$ cat src/rtl/param_register_file.sv
// -----------------------------------------------------------------------------
// param_register_file
//   Parametrised register file for the CPU datapath. Two combinational read
//   ports, one synchronous write port, synchronous active-high reset, optional
//   hardwired-zero register 0, and a per-register busy scoreboard used by the
//   hazard/stall logic to track writes still in flight.
//
//   Compile-time option:
//     REGFILE_BYPASS_EN  when defined, a same-cycle write to RS/RT is forwarded
//                        to ReadRS/ReadRT, and the busy clear is forwarded too.
//                        When undefined, reads show the pre-edge array value.
//
// Parameters
//   DATA_W    register / data width
//   ADDR_W    address width
//   NUM_REGS  implemented registers (1..2**ADDR_W); higher addresses read 0
//   ZERO_REG  1: register 0 reads 0, ignores writes, never busy
//
// Ports
//   Clock, Reset             clock, synchronous active-high reset
//   RS, RT                   read addresses
//   ReadRS, ReadRT           read data (combinational)
//   BusyRS, BusyRT           busy bits of RS/RT (combinational)
//   RD, WriteData, Regwrite  write port; a write also clears busy[RD]
//   Reserve, ReserveAddr     mark ReserveAddr busy
//   PendingCount             registered number of busy registers
// -----------------------------------------------------------------------------

// Per-register storage cell: data word plus busy flag.
//   wr_en   write data and clear busy
//   rsv_en  set busy (takes priority over the clear from wr_en)
module param_register_file_cell #(
    parameter int DATA_W = 24
) (
    input  logic              clk,
    input  logic              rst,
    input  logic              wr_en,
    input  logic              rsv_en,
    input  logic [DATA_W-1:0] wdata,
    output logic [DATA_W-1:0] data,
    output logic              busy
);
    always_ff @(posedge clk) begin
        if (rst) begin
            data <= '0;
            busy <= 1'b0;
        end else begin
            if (wr_en)
                data <= wdata;
            if (rsv_en)
                busy <= 1'b1;
            else if (wr_en)
                busy <= 1'b0;
        end
    end
endmodule

module param_register_file #(
    parameter int DATA_W   = 24,
    parameter int ADDR_W   = 4,
    parameter int NUM_REGS = 16,
    parameter int ZERO_REG = 1
) (
    input  logic              Clock,
    input  logic              Reset,
    input  logic [ADDR_W-1:0] RS,
    input  logic [ADDR_W-1:0] RT,
    input  logic [ADDR_W-1:0] RD,
    input  logic [DATA_W-1:0] WriteData,
    input  logic              Regwrite,
    input  logic              Reserve,
    input  logic [ADDR_W-1:0] ReserveAddr,
    output logic [DATA_W-1:0] ReadRS,
    output logic [DATA_W-1:0] ReadRT,
    output logic              BusyRS,
    output logic              BusyRT,
    output logic [ADDR_W:0]   PendingCount
);

    // An address is writable if it is implemented and not the hardwired zero.
    function automatic logic writable(input logic [ADDR_W-1:0] a);
        return (32'(a) < 32'(NUM_REGS)) && !((ZERO_REG != 0) && (a == '0));
    endfunction

    logic [NUM_REGS-1:0][DATA_W-1:0] regs;
    logic [NUM_REGS-1:0]             busy;
    logic [NUM_REGS-1:0]             wr_hit;
    logic [NUM_REGS-1:0]             rsv_hit;

    // Register 0 in zero-reg mode gets constant-0 enables, so its cell holds
    // the reset value forever and never turns busy.
    for (genvar r = 0; r < NUM_REGS; r++) begin : g_reg
        localparam bit WR_OK = !((ZERO_REG != 0) && (r == 0));
        assign wr_hit[r]  = WR_OK && Regwrite && (RD == ADDR_W'(r));
        assign rsv_hit[r] = WR_OK && Reserve && (ReserveAddr == ADDR_W'(r));

        param_register_file_cell #(.DATA_W(DATA_W)) u_cell (
            .clk    (Clock),
            .rst    (Reset),
            .wr_en  (wr_hit[r]),
            .rsv_en (rsv_hit[r]),
            .wdata  (WriteData),
            .data   (regs[r]),
            .busy   (busy[r])
        );
    end

    // Read muxes; unimplemented addresses match no cell and fall through to 0.
    logic [DATA_W-1:0] arr_rs, arr_rt;
    logic              arr_brs, arr_brt;
    logic              busy_rsv, busy_rd;

    always_comb begin
        arr_rs   = '0;
        arr_rt   = '0;
        arr_brs  = 1'b0;
        arr_brt  = 1'b0;
        busy_rsv = 1'b0;
        busy_rd  = 1'b0;
        for (int r = 0; r < NUM_REGS; r++) begin
            if (RS == ADDR_W'(r)) begin
                arr_rs  = regs[r];
                arr_brs = busy[r];
            end
            if (RT == ADDR_W'(r)) begin
                arr_rt  = regs[r];
                arr_brt = busy[r];
            end
            if (ReserveAddr == ADDR_W'(r))
                busy_rsv = busy[r];
            if (RD == ADDR_W'(r))
                busy_rd = busy[r];
        end
    end

`ifdef REGFILE_BYPASS_EN
    logic byp_rs, byp_rt;
    assign byp_rs = Regwrite && !Reset && (RD == RS) && writable(RS);
    assign byp_rt = Regwrite && !Reset && (RD == RT) && writable(RT);

    // The forwarded busy bit is the post-edge value: cleared by the write
    // unless a reservation of the same register lands on the same edge.
    assign ReadRS = byp_rs ? WriteData : arr_rs;
    assign ReadRT = byp_rt ? WriteData : arr_rt;
    assign BusyRS = byp_rs ? (Reserve && (ReserveAddr == RS)) : arr_brs;
    assign BusyRT = byp_rt ? (Reserve && (ReserveAddr == RT)) : arr_brt;
`else
    assign ReadRS = arr_rs;
    assign ReadRT = arr_rt;
    assign BusyRS = arr_brs;
    assign BusyRT = arr_brt;
`endif

    // At most one register can rise (Reserve) and one can fall (Regwrite) per
    // edge, so the count moves by -1, 0 or +1. A reservation landing on RD in
    // the same edge suppresses the fall.
    logic set_evt, clr_evt;
    assign set_evt = Reserve && writable(ReserveAddr) && !busy_rsv;
    assign clr_evt = Regwrite && writable(RD) && busy_rd &&
                     !(Reserve && (ReserveAddr == RD));

    always_ff @(posedge Clock) begin
        if (Reset)
            PendingCount <= '0;
        else if (set_evt && !clr_evt)
            PendingCount <= PendingCount + 1'b1;
        else if (clr_evt && !set_evt)
            PendingCount <= PendingCount - 1'b1;
    end

endmodule

$ cat config.mk
export PLATFORM = ihp-sg13g2
export DESIGN_NAME = param_register_file
export DESIGN_NICKNAME = d
export VERILOG_FILES = /design/src/rtl/param_register_file.sv
export SDC_FILE = /design/constraint.sdc
export NUM_CORES = 1
export LEC_CHECK = 0
export ABC_AREA = 1
export ABC_CLOCK_PERIOD_IN_PS = 2800
export BUFFER_PORTS_ARGS = -buffer_cell sg13g2_buf_4
export CAP_MARGIN = 20
export CORE_ASPECT_RATIO = 1.75
export CORE_UTILIZATION = 40
export DETAILED_ROUTE_END_ITERATION = 8
export MAX_ROUTING_LAYER = Metal4
export PLACE_DENSITY = 0.59
export SETUP_SLACK_MARGIN = 0.1
export SLEW_MARGIN = 20
export SYNTH_ARGS = -nofsm -noshare
export SYNTH_HDL_FRONTEND = slang
export SYNTH_HIERARCHICAL = 1
export SYNTH_SLANG_ARGS = --single-unit
$ cat constraint.sdc
create_clock -name Clock -period 2.8 [get_ports Clock]
set_input_delay 0 -clock Clock [delete_from_list [all_inputs] [get_ports Clock]]
set_output_delay 0 -clock Clock [all_outputs]
set_load 0.005 [all_outputs]
==> reports/summary.txt, run 1 <==
Worst-path clk slew = 0.03 ns
LEAKAGE = 4540 nW
# Taps = 0
Bufs on Longest Clock Path = 3
max-slew violations = 0
PnR Total Power = 0.0144 W
GP Congestion = 0.713
VDD IR max = 16.4 mV
final setup fails = 0
status = finished clean
RSZ-0062 raised after global routing = no
# rows = 122
area delta synth->final = 10.0%
Hold WS = 0.0690 ns
HP Start = Reset
core area = 122000 µm²
# clock sinks = 405
Hold EP = g_reg[9].u_cell/data[21]
remaining antenna violation count = 0
Slew HR = 65.3%
HPWL Detailed = 123 mm
Worst Hold Depth = 3
Buffers on Ports = 98
Clk Latency, worst-skew pair = 0.30 ns
Syn Inst Count = 2752
CTS buffer count = 60
Global Route Usage Sum = 18.8%
Worst setup EP type = primary output
dpl cell area = 50500 µm²
slowest stage delay, CP = 0.55 ns
max-cap violation count = 0
fmax = 517 MHz
Crit path arrival time = 1.93 ns
FF-to-FF End = PendingCount[4]
vias in the first global route = 23700
Resized Gates After CTS = 0
synthesis-stage register bit count = 405
share of cells above drive strength 1 = 36.4%
max-fanout violation count = 0
Via Count = 24800
worst r2r src = g_reg[2].u_cell/busy
Netlist cell types = 37
Overflow after GRT = 0
Worst R2R Setup Slack = 1.14 ns
min Tclk post-route = 1.93 ns
syn avg cell area = 17.8 µm²
count of warnings emitted by yosys = 19
die height = 498 µm
Startpoint Class = input pin
DRC = 0
Total Wirelength = 160 mm
Seq/Total Area, Yosys = 40.5%
initial antenna violation count = 1
Die X = 300 µm
First-pass DRT Iterations = 5
largest net degree at the start of global routing = 26
Initial Util = 40.2%
Synth top area share = 40.5%
Slew @ Worst Pin = 0.870 ns
Setup Skew = 0.00526 ns
Final TNS setup = 0 ns
Syn Std Cell Area = 49000 µm²
Most used DFF post-synth = dfrbpq_1
first-iteration detailed-routing DRC count = 2443
Hold Vio Cnt, Final = 0
post-route cell area = 53900 µm²
io pins = 99
CTS tree = built
Synth area leaders = dfrbpq_1 41%, nor2_2 15%, nor3_2 11%, buf_16 7.8%, a22oi_1 7.2%
worst reg2reg path depth = 17
worst-path fanout max = 7
worst path cell trace = buf_4, nor2_1, inv_1, nor2_1, buf_1, buf_1, a21oi_1, nand4_1, or2_1, buf_4
Cell Pwr Density = 268 nW/µm²
# Post-CTS Setup Buffers = 0
Hold WC Path Type = in -> reg
CTS Root Cell = buf_16
fin crit share = 69.0%
drt wl/cell = 45.9 µm
vias per cell = 7.12
Crit-path slowest cell = nor2_1
WS Path Type = in -> out
Synth area leader = dfrbpq_1
die area = 149000 µm²
cell family with most CP delay = buffers and inverters
Buf/Inv on CP = 5
CTS H-tree depth = 3
Worst EP required = 2.80 ns
global-route wire length before repair = 221 mm
nets@finish = 3519
-- cells by family after synthesis --
kind of cell / after synthesis / synth area share [%]
buffers and inverters: 313 / 13.2
AND/OR/NAND/NOR: 1601 / 36.8
other: 18 / 0.267
flip-flops: 405 / 40.5
AO/OA/AOI/OAI: 410 / 9.09
XOR/XNOR: 5 / 0.148
-- worst max-delay path by stage --
stage	from	slack [ns]	cells after the start	endpoint
after floorplan	g_reg[2].u_cell/busy	1.47	17	PendingCount[4]
after global placement	RD[1]	0.96	10	g_reg[7].u_cell/data[2]
after detailed placement	RD[2]	0.94	8	g_reg[1].u_cell/data[5]
after CTS	RT[2]	0.98	9	ReadRT[17]
after global routing	RT[1]	0.85	9	ReadRT[17]
final	RT[2]	0.87	10	ReadRT[15]
-- flip-flops by register name, summed over array words and instances, names as in the netlist --
register,count
g.u_cell/data,384
g.u_cell/busy,16
PendingCount,5
-- worst register-to-register path: stages (launching register included) --
cell,delay (ns)
dfrbpq_1,0.20
inv_1,0.08
nand2_1,0.07
nand3_1,0.05
nand2_1,0.07
nor2_2,0.07
nand2_2,0.05
nor2_2,0.14
nor2b_2,0.20
nor2_2,0.06
a21oi_2,0.10
nor2b_2,0.05
nor2b_2,0.09
a21oi_1,0.09
inv_2,0.05
nand3_1,0.10
nand2_2,0.05
nor2b_2,0.03
-- power by group --
group | total [W] | internal, W | switching [W]
Clock | 0.00529 | 0.00340 | 0.00189
Combinational | 0.00100 | 0.000303 | 0.000700
Sequential | 0.00813 | 0.00802 | 0.000111
-- per-stage QoR --
step	cells	util, %	setup WS [ns]
after detailed placement	3388	41.5	0.943
after global routing	3480	44.3	0.851
after CTS	3479	44.3	0.979
final	3480	44.3	0.867
after floorplan	3141	-	1.47
after global placement	3388	41.5	0.962
-- layer usage --
metal / up-vias / routed length (µm) / GRT usage, %
Metal1: 10900 / - / -
Metal2: 12000 / 77900 / 34.4
Metal3: 1882 / 66500 / 20.3
Metal4: 0 / 15400 / 1.44
Metal5: - / 0 / -
-- cell usage in the layout, fill, tap and decap left out, types with 5 or more instances in the layout --
cell / instances
a21o_1: 11
a21oi_1: 48
a221oi_1: 21
a22oi_1: 323
and4_1: 22
buf_1: 307
buf_16: 65
buf_2: 40
buf_4: 101
dfrbpq_1: 405
dlygate4sd3_1: 25
inv_1: 82
inv_16: 16
inv_2: 9
nand2_1: 86
nand2_2: 26
nand3_1: 33
nand4_1: 77
nor2_1: 199
nor2_2: 658
nor2b_1: 36
nor2b_2: 5
nor3_1: 79
nor3_2: 339
o21ai_1: 6
or2_1: 26
tiehi: 405
-- cells in the mapped netlist (36+ instances only) --
| cell | count |
|---|---|
| nand4_1 | 77 |
| dfrbpq_1 | 405 |
| nor3_1 | 79 |
| nor2_1 | 199 |
| nand2_1 | 86 |
| buf_16 | 84 |
| nor2_2 | 658 |
| buf_1 | 66 |
| a21oi_1 | 48 |
| a22oi_1 | 323 |
| inv_1 | 82 |
| nor3_2 | 339 |
| nor2b_1 | 36 |
-- cell type report --
class / count / area (µm²)
multi-input combinational: 2016 / 22500
fill: 7314 / 67800
sequential: 405 / 19800
antenna: 1 / 5.44
timing repair buffer: 473 / 4470
tie: 407 / 2950
clock buffer: 66 / 2970
inverter: 112 / 1120
-- what timing repair did --
action / in CTS / in global routing
hold endpoints to repair: 65 / 0
hold buffers: 25 / 0
setup endpoints to repair: 0 / 0
(Power assumes the default switching activity.)
==> run 2, diff against run 1 <==
--- a/config.mk
+++ b/config.mk
@@ -5,15 +5,15 @@
 export SDC_FILE = /design/constraint.sdc
 export NUM_CORES = 1
 export LEC_CHECK = 0
-export ABC_AREA = 1
-export ABC_CLOCK_PERIOD_IN_PS = 2800
+export ABC_AREA = 0
+export ABC_CLOCK_PERIOD_IN_PS = 1650
 export BUFFER_PORTS_ARGS = -buffer_cell sg13g2_buf_4
 export CAP_MARGIN = 20
 export CORE_ASPECT_RATIO = 1.75
 export CORE_UTILIZATION = 40
 export DETAILED_ROUTE_END_ITERATION = 8
 export MAX_ROUTING_LAYER = Metal4
-export PLACE_DENSITY = 0.59
+export PLACE_DENSITY = 0.62
 export SETUP_SLACK_MARGIN = 0.1
 export SLEW_MARGIN = 20
 export SYNTH_ARGS = -nofsm -noshare
==> constraint.sdc (replaced) <==
create_clock -name Clock -period 1.65 [get_ports Clock]
set_input_delay 0 -clock Clock [delete_from_list [all_inputs] [get_ports Clock]]
set_output_delay 0 -clock Clock [all_outputs]
set_load 0.005 [all_outputs]
==> run 2 against run 1 <==
Effect of this change:
- highest routed layer unchanged
- wire length fell by 10%
- clock power rose by 67%
- register-to-register slack got worse by 0.92 ns
- sequential cell count unchanged
- via count increased by 0.71%
- the run now ends with design-rule violations unresolved
- utilization is 3.8 points higher
- worst setup slack got worse by 0.70 ns
- total power grew 66%
- critical endpoint is now ReadRS[14]
- design area fell by 3.2%
==> reports/summary.txt, run 2 <==
status = finished, violations left (was finished clean)
failing checks = design-rule violations
Clk Latency, worst-skew pair = 0.31 ns (was 0.30 ns)
initial antenna violation count = 0 (was 1)
Crit path arrival time = 1.48 ns (was 1.93 ns)
area delta synth->final = 19.0% (was 10.0%)
most frequent cell after synthesis = nand2b_1 (was nor2_2)
Worst Hold Depth = 5 (was 3)
Syn Inst Count = 2721 (was 2752)
die area = 135000 µm² (was 149000 µm²)
Syn Std Cell Area = 43800 µm² (was 49000 µm²)
Bufs on Longest Clock Path = 3 (unchanged)
Net Sw Power = 0.00418 W (was 0.00270 W)
HPWL Detailed = 112 mm (was 123 mm)
fmax = 676 MHz
LEAKAGE = 3790 nW (was 4540 nW)
VDD IR max = 32.6 mV (was 16.4 mV)
Seq/Total Area, Yosys = 45.3% (was 40.5%)
worst-path fanout max = 8 (was 7)
Initial Util = 40.4% (was 40.2%)
CTS H-tree depth = 3 (unchanged)
Largest register FFs = 384 (unchanged)
most frequent cells in the layout = 417 x nand2b_1, 405 x dfrbpq_1, 405 x tiehi (was 658 x nor2_2, 405 x dfrbpq_1, 405 x tiehi)
Most used DFF post-synth = dfrbpq_1 (unchanged)
Netlist cell types = 36 (was 37)
remaining antenna violation count = 0 (unchanged)
Die X = 285 µm (was 300 µm)
HP Start = Regwrite (was Reset)
Sw Ratio = 17.5% (was 18.7%)
# clock sinks = 405 (unchanged)
filler cell count = 6443 (was 7314)
Hold EP = PendingCount[0] (was g_reg[9].u_cell/data[21])
Startpoint Class = input pin (unchanged)
diodes inserted = 0 (was 1)
Comb power frac = 6.1% (was 7.0%)
WS Path Type = in -> out (unchanged)
Metal4 wire length = 21.4 mm (was 15.4 mm)
worst reg2reg path depth = 6 (was 17)
CTS Root Cell = buf_16 (unchanged)
Hold WC Path Type = in -> reg (unchanged)
cell-internal power = 0.0197 W (was 0.0117 W)
Overflow after GRT = 0 (unchanged)
# rows = 115 (was 122)
Slew HR = 79.2% (was 65.3%)
vias per cell = 7.04 (was 7.12)
top flop regs = g.u_cell/data: 384 flops, g.u_cell/busy: 16 flops, PendingCount: 5 flops (unchanged)
Buffers on Ports = 98 (unchanged)
top routing layer in use = Metal4 (unchanged)
CTS buffer count = 60 (unchanged)
Synth area leader = dfrbpq_1 (unchanged)
GP Congestion = 0.765 (was 0.713)
min Tclk post-route = 1.48 ns
Slew @ Worst Pin = 0.522 ns (was 0.870 ns)
core area = 109000 µm² (was 122000 µm²)
Setup Skew = 0.00774 ns (was 0.00526 ns)
max-cap violation count = 0 (unchanged)
Worst R2R Setup Slack = 0.22 ns (was 1.14 ns)
syn avg cell area = 16.1 µm² (was 17.8 µm²)
# Taps = 0 (unchanged)
worst r2r src = g_reg[15].u_cell/busy (was g_reg[2].u_cell/busy)
FF-to-FF End = PendingCount[3] (was PendingCount[4])
io pins = 99 (unchanged)
Metal3 Wirelength = 56.5 mm (was 66.5 mm)
commonest non-fill, non-tap cell in the layout = nand2b_1 (was nor2_2)
register name with the most flops = g.u_cell/data (unchanged)
RSZ-0062 raised after global routing = yes (was no)
nets@finish = 3581 (was 3519)
global-route wire length before repair = 200 mm (was 221 mm)
First-pass DRT Iterations = 9 (was 5)
first-iteration detailed-routing DRC count = 3129 (was 2443)
Core Util, Final = 48.1% (was 44.3%)
CTS tree = built (unchanged)
max-fanout violation count = 0 (unchanged)
die height = 473 µm (was 498 µm)
Global Route Usage Sum = 18.7% (was 18.8%)
Reg power frac = 56.9% (was 56.4%)
Worst-path clk slew = 0.03 ns (about the same)
share of cells above drive strength 1 = 17.7% (was 36.4%)
synthesis-stage register bit count = 405 (unchanged)
drt wl/cell = 40.5 µm (was 45.9 µm)
Synth area leaders = dfrbpq_1 45%, a22oi_1 8.7%, nand2b_1 8.6%, a21oi_1 5.5%, a21oi_2 5.3% (was dfrbpq_1 41%, nor2_2 15%, nor3_2 11%, buf_16 7.8%, a22oi_1 7.2%)
Worst EP required = 1.65 ns (was 2.80 ns)
DRC = 22 (was 0)
vias in the first global route = 23500 (was 23700)
count of warnings emitted by yosys = 19 (unchanged)
Hold Vio Cnt, Final = 0 (unchanged)
Synth top cells by count = 417 x nand2b_1, 405 x dfrbpq_1, 352 x a22oi_1 (was 658 x nor2_2, 405 x dfrbpq_1, 339 x nor3_2)
Via Count = 24900 (was 24800)
max-slew violations = 0 (unchanged)
largest net degree at the start of global routing = 20 (was 26)
Cell Pwr Density = 458 nW/µm² (was 268 nW/µm²)
fin crit share = 89.7%
final setup fails = 0 (unchanged)
Worst setup EP type = primary output (unchanged)
Final TNS setup = 0 ns (unchanged)
Metal2 wire length = 65.4 mm (was 77.9 mm)
clock power share = 37.0% (was 36.7%)
Total Wirelength = 143 mm (was 160 mm)
Synth top area share = 45.3% (was 40.5%)
==> run 2: layout make-up <==
class | count | area [µm²] | share of cell area, %
sequential | 405 | 19800 | 38.0
timing repair buffer | 592 | 5900 | 11.3
tie | 410 | 2980 | 5.70
clock buffer | 66 | 2970 | 5.69
multi-input combinational | 2030 | 20300 | 38.9
inverter | 38 | 207 | 0.396
==> run 2: worst max-delay path by stage <==
stage	from	slack, ns	to	cells after the start
6_report	RS[3]	0.17	ReadRS[14]	10
5_1_grt	RS[3]	0.09	BusyRS	11
4_1_cts	RS[0]	0.14	ReadRS[21]	11
3_5_place_dp	RD[0]	0.09	g_reg[3].u_cell/data[17]	8
3_3_place_gp	RD[0]	0.16	g_reg[3].u_cell/data[17]	8
2_1_floorplan	g_reg[14].u_cell/busy	0.37	PendingCount[4]	7
==> run 2: what timing repair did <==
item                                    4_1_cts  5_1_grt
gates resized for setup                       0       10
hold buffers                                 27        0
endpoints found under the hold margin       113        0
endpoints found under the setup margin        0       16
setup buffers                                 0        2
==> run 2: cells by family after synthesis <==
logic type,count (synthesis),share of synthesized area [%]
AO/OA/AOI/OAI,817,20.6
XOR/XNOR,6,0.199
buffers and inverters,268,8.22
flip-flops,405,45.3
multiplexers,32,1.42
other,18,0.298
AND/OR/NAND/NOR,1175,24.0
==> run 2: critical path, stage by stage <==
cell	delay, ns
buf_4	0.10
nand2_1	0.19
nor2_1	0.39
buf_8	0.20
buf_2	0.14
a22oi_1	0.08
nand4_1	0.07
a21oi_1	0.04
nand4_1	0.11
buf_4	0.12
==> run 2: metrics by stage <==
| step | total power [W] | std cells | hold slack, ns | instance area (µm²) | setup WS [ns] |
|---|---|---|---|---|---|
| after floorplan | 0.0145 | 3113 | 0.102 | 46700 | 0.368 |
| after global placement | 0.0150 | 3446 | 0.181 | 48700 | 0.164 |
| after detailed placement | 0.0151 | 3446 | 0.186 | 48700 | 0.0911 |
| after CTS | 0.0239 | 3539 | 0.0445 | 52100 | 0.142 |
| after global routing | 0.0244 | 3541 | 0.0565 | 52200 | 0.0938 |
| final | 0.0239 | 3541 | 0.0768 | 52200 | 0.170 |
==> run 2: power by group through the flow <==
stage          clock network, W  logic [W]  registers, W
4_1_cts                 0.00889    0.00139        0.0136
3_5_place_dp                  0    0.00134        0.0137
5_1_grt                 0.00924    0.00156        0.0136
3_3_place_gp                  0    0.00132        0.0137
6_report                0.00884    0.00145        0.0136
2_1_floorplan                 0   0.000797        0.0137
==> run 2: metal layers <==
metal   track usage (%)  vias up
Metal1                -    11200
Metal2             33.1    11500
Metal3             18.9     2297
Metal4             4.00        0
Metal5                -        -
==> run 3, diff against run 2 <==
--- a/config.mk
+++ b/config.mk
@@ -9,11 +9,13 @@
 export ABC_CLOCK_PERIOD_IN_PS = 1650
 export BUFFER_PORTS_ARGS = -buffer_cell sg13g2_buf_4
 export CAP_MARGIN = 20
+export CELL_PAD_IN_SITES_DETAIL_PLACEMENT = 1
+export CELL_PAD_IN_SITES_GLOBAL_PLACEMENT = 1
 export CORE_ASPECT_RATIO = 1.75
 export CORE_UTILIZATION = 40
 export DETAILED_ROUTE_END_ITERATION = 8
 export MAX_ROUTING_LAYER = Metal4
-export PLACE_DENSITY = 0.62
+export PLACE_DENSITY = 0.73
 export SETUP_SLACK_MARGIN = 0.1
 export SLEW_MARGIN = 20
 export SYNTH_ARGS = -nofsm -noshare
==> run 3 against run 2 <==
Effect of this change:
- the run now ends clean
- die area did not move
- via count barely moved
- sequential power barely moved
- critical path type unchanged
- largest cell class unchanged
- largest power group unchanged
==> reports/summary.txt, run 3 (synthesized netlist as in run 2, its figures left out) <==
max-cap violation count = 0 (unchanged)
# clock sinks = 405 (unchanged)
Largest register FFs = 384 (unchanged)
first-iteration detailed-routing DRC count = 2356 (was 3129)
dpl cell area = 48600 µm² (was 48700 µm²)
worst path cell trace = buf_4, or2_1, nor2_1, buf_8, buf_2, a22oi_1, nand4_1, nor2_1, nand4_1, buf_4 (was buf_4, nand2_1, nor2_1, buf_8, buf_2, a22oi_1, nand4_1, a21oi_1, nand4_1, buf_4)
Cell Pwr Density = 461 nW/µm² (was 458 nW/µm²)
worst r2r src = g_reg[14].u_cell/busy (was g_reg[15].u_cell/busy)
worst reg2reg path depth = 6 (unchanged)
CTS Root Cell = buf_16 (unchanged)
VDD IR max = 22.9 mV (was 32.6 mV)
Worst setup EP type = primary output (unchanged)
Buf/Inv on CP = 4 (unchanged)
max-slew violations = 0 (unchanged)
Net Sw Power = 0.00428 W (was 0.00418 W)
initial antenna violation count = 0 (unchanged)
slowest stage delay, CP = 0.50 ns (was 0.39 ns)
Die X = 285 µm (unchanged)
fmax = 645 MHz (was 676 MHz)
Slew @ Worst Pin = 0.649 ns (was 0.522 ns)
Overflow after GRT = 0 (unchanged)
Critical Path Stages = 10 (unchanged)
Crit-path slowest cell = nor2_1 (unchanged)
core area = 109000 µm² (unchanged)
clock power share = 37.2% (was 37.0%)
Startpoint Class = input pin (unchanged)
Hold WC Path Type = in -> reg (unchanged)
Worst-path clk slew = 0.03 ns (about the same)
die height = 473 µm (unchanged)
# rows = 115 (unchanged)
fin crit share = 94.0% (was 89.7%)
drt wl/cell = 42.6 µm (was 40.5 µm)
WS Path Type = in -> out (unchanged)
largest net degree at the start of global routing = 20 (unchanged)
Hold Vio Cnt, Final = 0 (unchanged)
io pins = 99 (unchanged)
area delta synth->final = 18.7% (was 19.0%)
cell-internal power = 0.0197 W (about the same)
vias per cell = 7.06 (was 7.04)
Worst EP required = 1.65 ns (about the same)
nets@finish = 3571 (was 3581)
Via Count = 24900 (about the same)
Final TNS setup = 0 ns (unchanged)
Hold WS = 0.0705 ns (was 0.0768 ns)
commonest non-fill, non-tap cell in the layout = nand2b_1 (unchanged)
Initial Util = 40.4% (unchanged)
DRC = 0 (was 22)
Clk Latency, worst-skew pair = 0.30 ns (was 0.31 ns)
CTS buffer count = 60 (unchanged)
Setup Skew = 0.00122 ns (was 0.00774 ns)
GP Congestion = 0.704 (was 0.765)
vias in the first global route = 24300 (was 23500)
final setup fails = 0 (unchanged)
CP endpoint = BusyRS (was ReadRS[14])
min Tclk post-route = 1.55 ns (was 1.48 ns)
Comb power frac = 6.1% (about the same)
Bufs on Longest Clock Path = 3 (unchanged)
die area = 135000 µm² (unchanged)
diodes inserted = 0 (unchanged)
Worst R2R Setup Slack = 0.20 ns (was 0.22 ns)
global-route wire length before repair = 212 mm (was 200 mm)
# Taps = 0 (unchanged)
HPWL Detailed = 118 mm (was 112 mm)
worst-path fanout max = 8 (unchanged)
RSZ-0062 raised after global routing = yes (unchanged)
Crit path arrival time = 1.55 ns (was 1.48 ns)
Critical Path Start = RS[1] (was RS[3])
max-fanout violation count = 0 (unchanged)
First-pass DRT Iterations = 6 (was 9)
CTS tree = built (unchanged)
cell family with most CP delay = simple AND/OR/NAND/NOR gates (unchanged)
Slew HR = 74.1% (was 79.2%)
Reg power frac = 56.7% (was 56.9%)
LEAKAGE = 3470 nW (was 3790 nW)
Global Route Usage Sum = 19.7% (was 18.7%)
CTS H-tree depth = 3 (unchanged)
remaining antenna violation count = 0 (unchanged)
FF-to-FF End = PendingCount[3] (unchanged)
Buffers on Ports = 98 (unchanged)
register name with the most flops = g.u_cell/data (unchanged)
Sw Ratio = 17.8% (was 17.5%)
most frequent cells in the layout = 415 x nand2b_1, 405 x tiehi, 404 x dfrbpq_1 (was 417 x nand2b_1, 405 x dfrbpq_1, 405 x tiehi)
post-route cell area = 52000 µm² (was 52200 µm²)
share of cells above drive strength 1 = 17.7% (about the same)
status = finished clean (was finished, violations left)
top flop regs = g.u_cell/data: 384 flops, g.u_cell/busy: 16 flops, PendingCount: 5 flops (unchanged)
Total Wirelength = 150 mm (was 143 mm)
-- run 3: changes by cell type in the layout (fill, tap and decap cells not counted), moves of 2 or more --
cell and change:
buf_1 -10, buf_2 +9, buf_4 -6, buf_8 -3
nand2_1 +2, nand2_2 -2, nand2b_1 -2, nand2b_2 +2
-- run 3: per-layer routing --
metal,global-route usage (%),up-vias,routed length [µm]
Metal5,-,-,0
Metal4,3.60,0,19400
Metal3,19.9,1838,59400
Metal2,35.5,12000,71500
Metal1,-,11100,-
-- run 3: power by group through the flow --
stage	clock network (W)	registers [W]	logic, W
global placement	0	0.0137	0.00132
finish	0.00893	0.0136	0.00148
CTS	0.00890	0.0136	0.00140
detailed placement	0	0.0137	0.00135
floorplan	0	0.0137	0.000797
global route	0.00928	0.0136	0.00158
-- run 3: timing repair --
action                                 in CTS  in global routing
pin swaps                                   1                  5
hold buffers                               27                  0
setup endpoints to repair                   2                 25
setup buffers                               0                  3
resized for setup                           2                 13
endpoints found under the hold margin     109                  0
-- run 3: how the worst min path moves through the flow --
stage,start,end,slack [ns],cells after the start
final,ReserveAddr[2],g_reg[3].u_cell/busy,0.07,5
after global routing,ReserveAddr[2],g_reg[3].u_cell/busy,0.03,5
after CTS,ReserveAddr[2],g_reg[3].u_cell/busy,0.008,5
after detailed placement,WriteData[21],g_reg[10].u_cell/data[21],0.18,3
after global placement,WriteData[21],g_reg[14].u_cell/data[21],0.18,3
after floorplan,WriteData[21],g_reg[10].u_cell/data[21],0.10,2
-- run 3: metrics by stage --
stage | instances | util, % | setup slack (ns) | total power, W
3_5_place_dp | 3435 | 44.7 | 0.0675 | 0.0151
6_report | 3531 | 48.0 | 0.0988 | 0.0240
5_1_grt | 3531 | 48.0 | 0.0360 | 0.0245
4_1_cts | 3528 | 47.9 | 0.112 | 0.0239
2_1_floorplan | 3113 | - | 0.368 | 0.0145
3_3_place_gp | 3435 | 44.7 | 0.0430 | 0.0150
-- run 3: final cells by class --
| type | count | area (µm²) |
|---|---|---|
| clock buffers | 66 | 2970 |
| fillers | 7500 | 56500 |
| inverters | 38 | 207 |
| multi-input cells | 2030 | 20300 |
| flip-flops and latches | 405 | 19800 |
| tie cells | 410 | 2980 |
| repair buffers | 582 | 5750 |
-- run 3: worst reg2reg max path, stage delays in order (launching register included) --
cell      delay, ns
dfrbpq_1       0.29
mux4_1         0.23
nand3_1        0.08
and3_1         0.11
a21oi_1        0.25
mux2_1         0.23
mux2_1         0.13
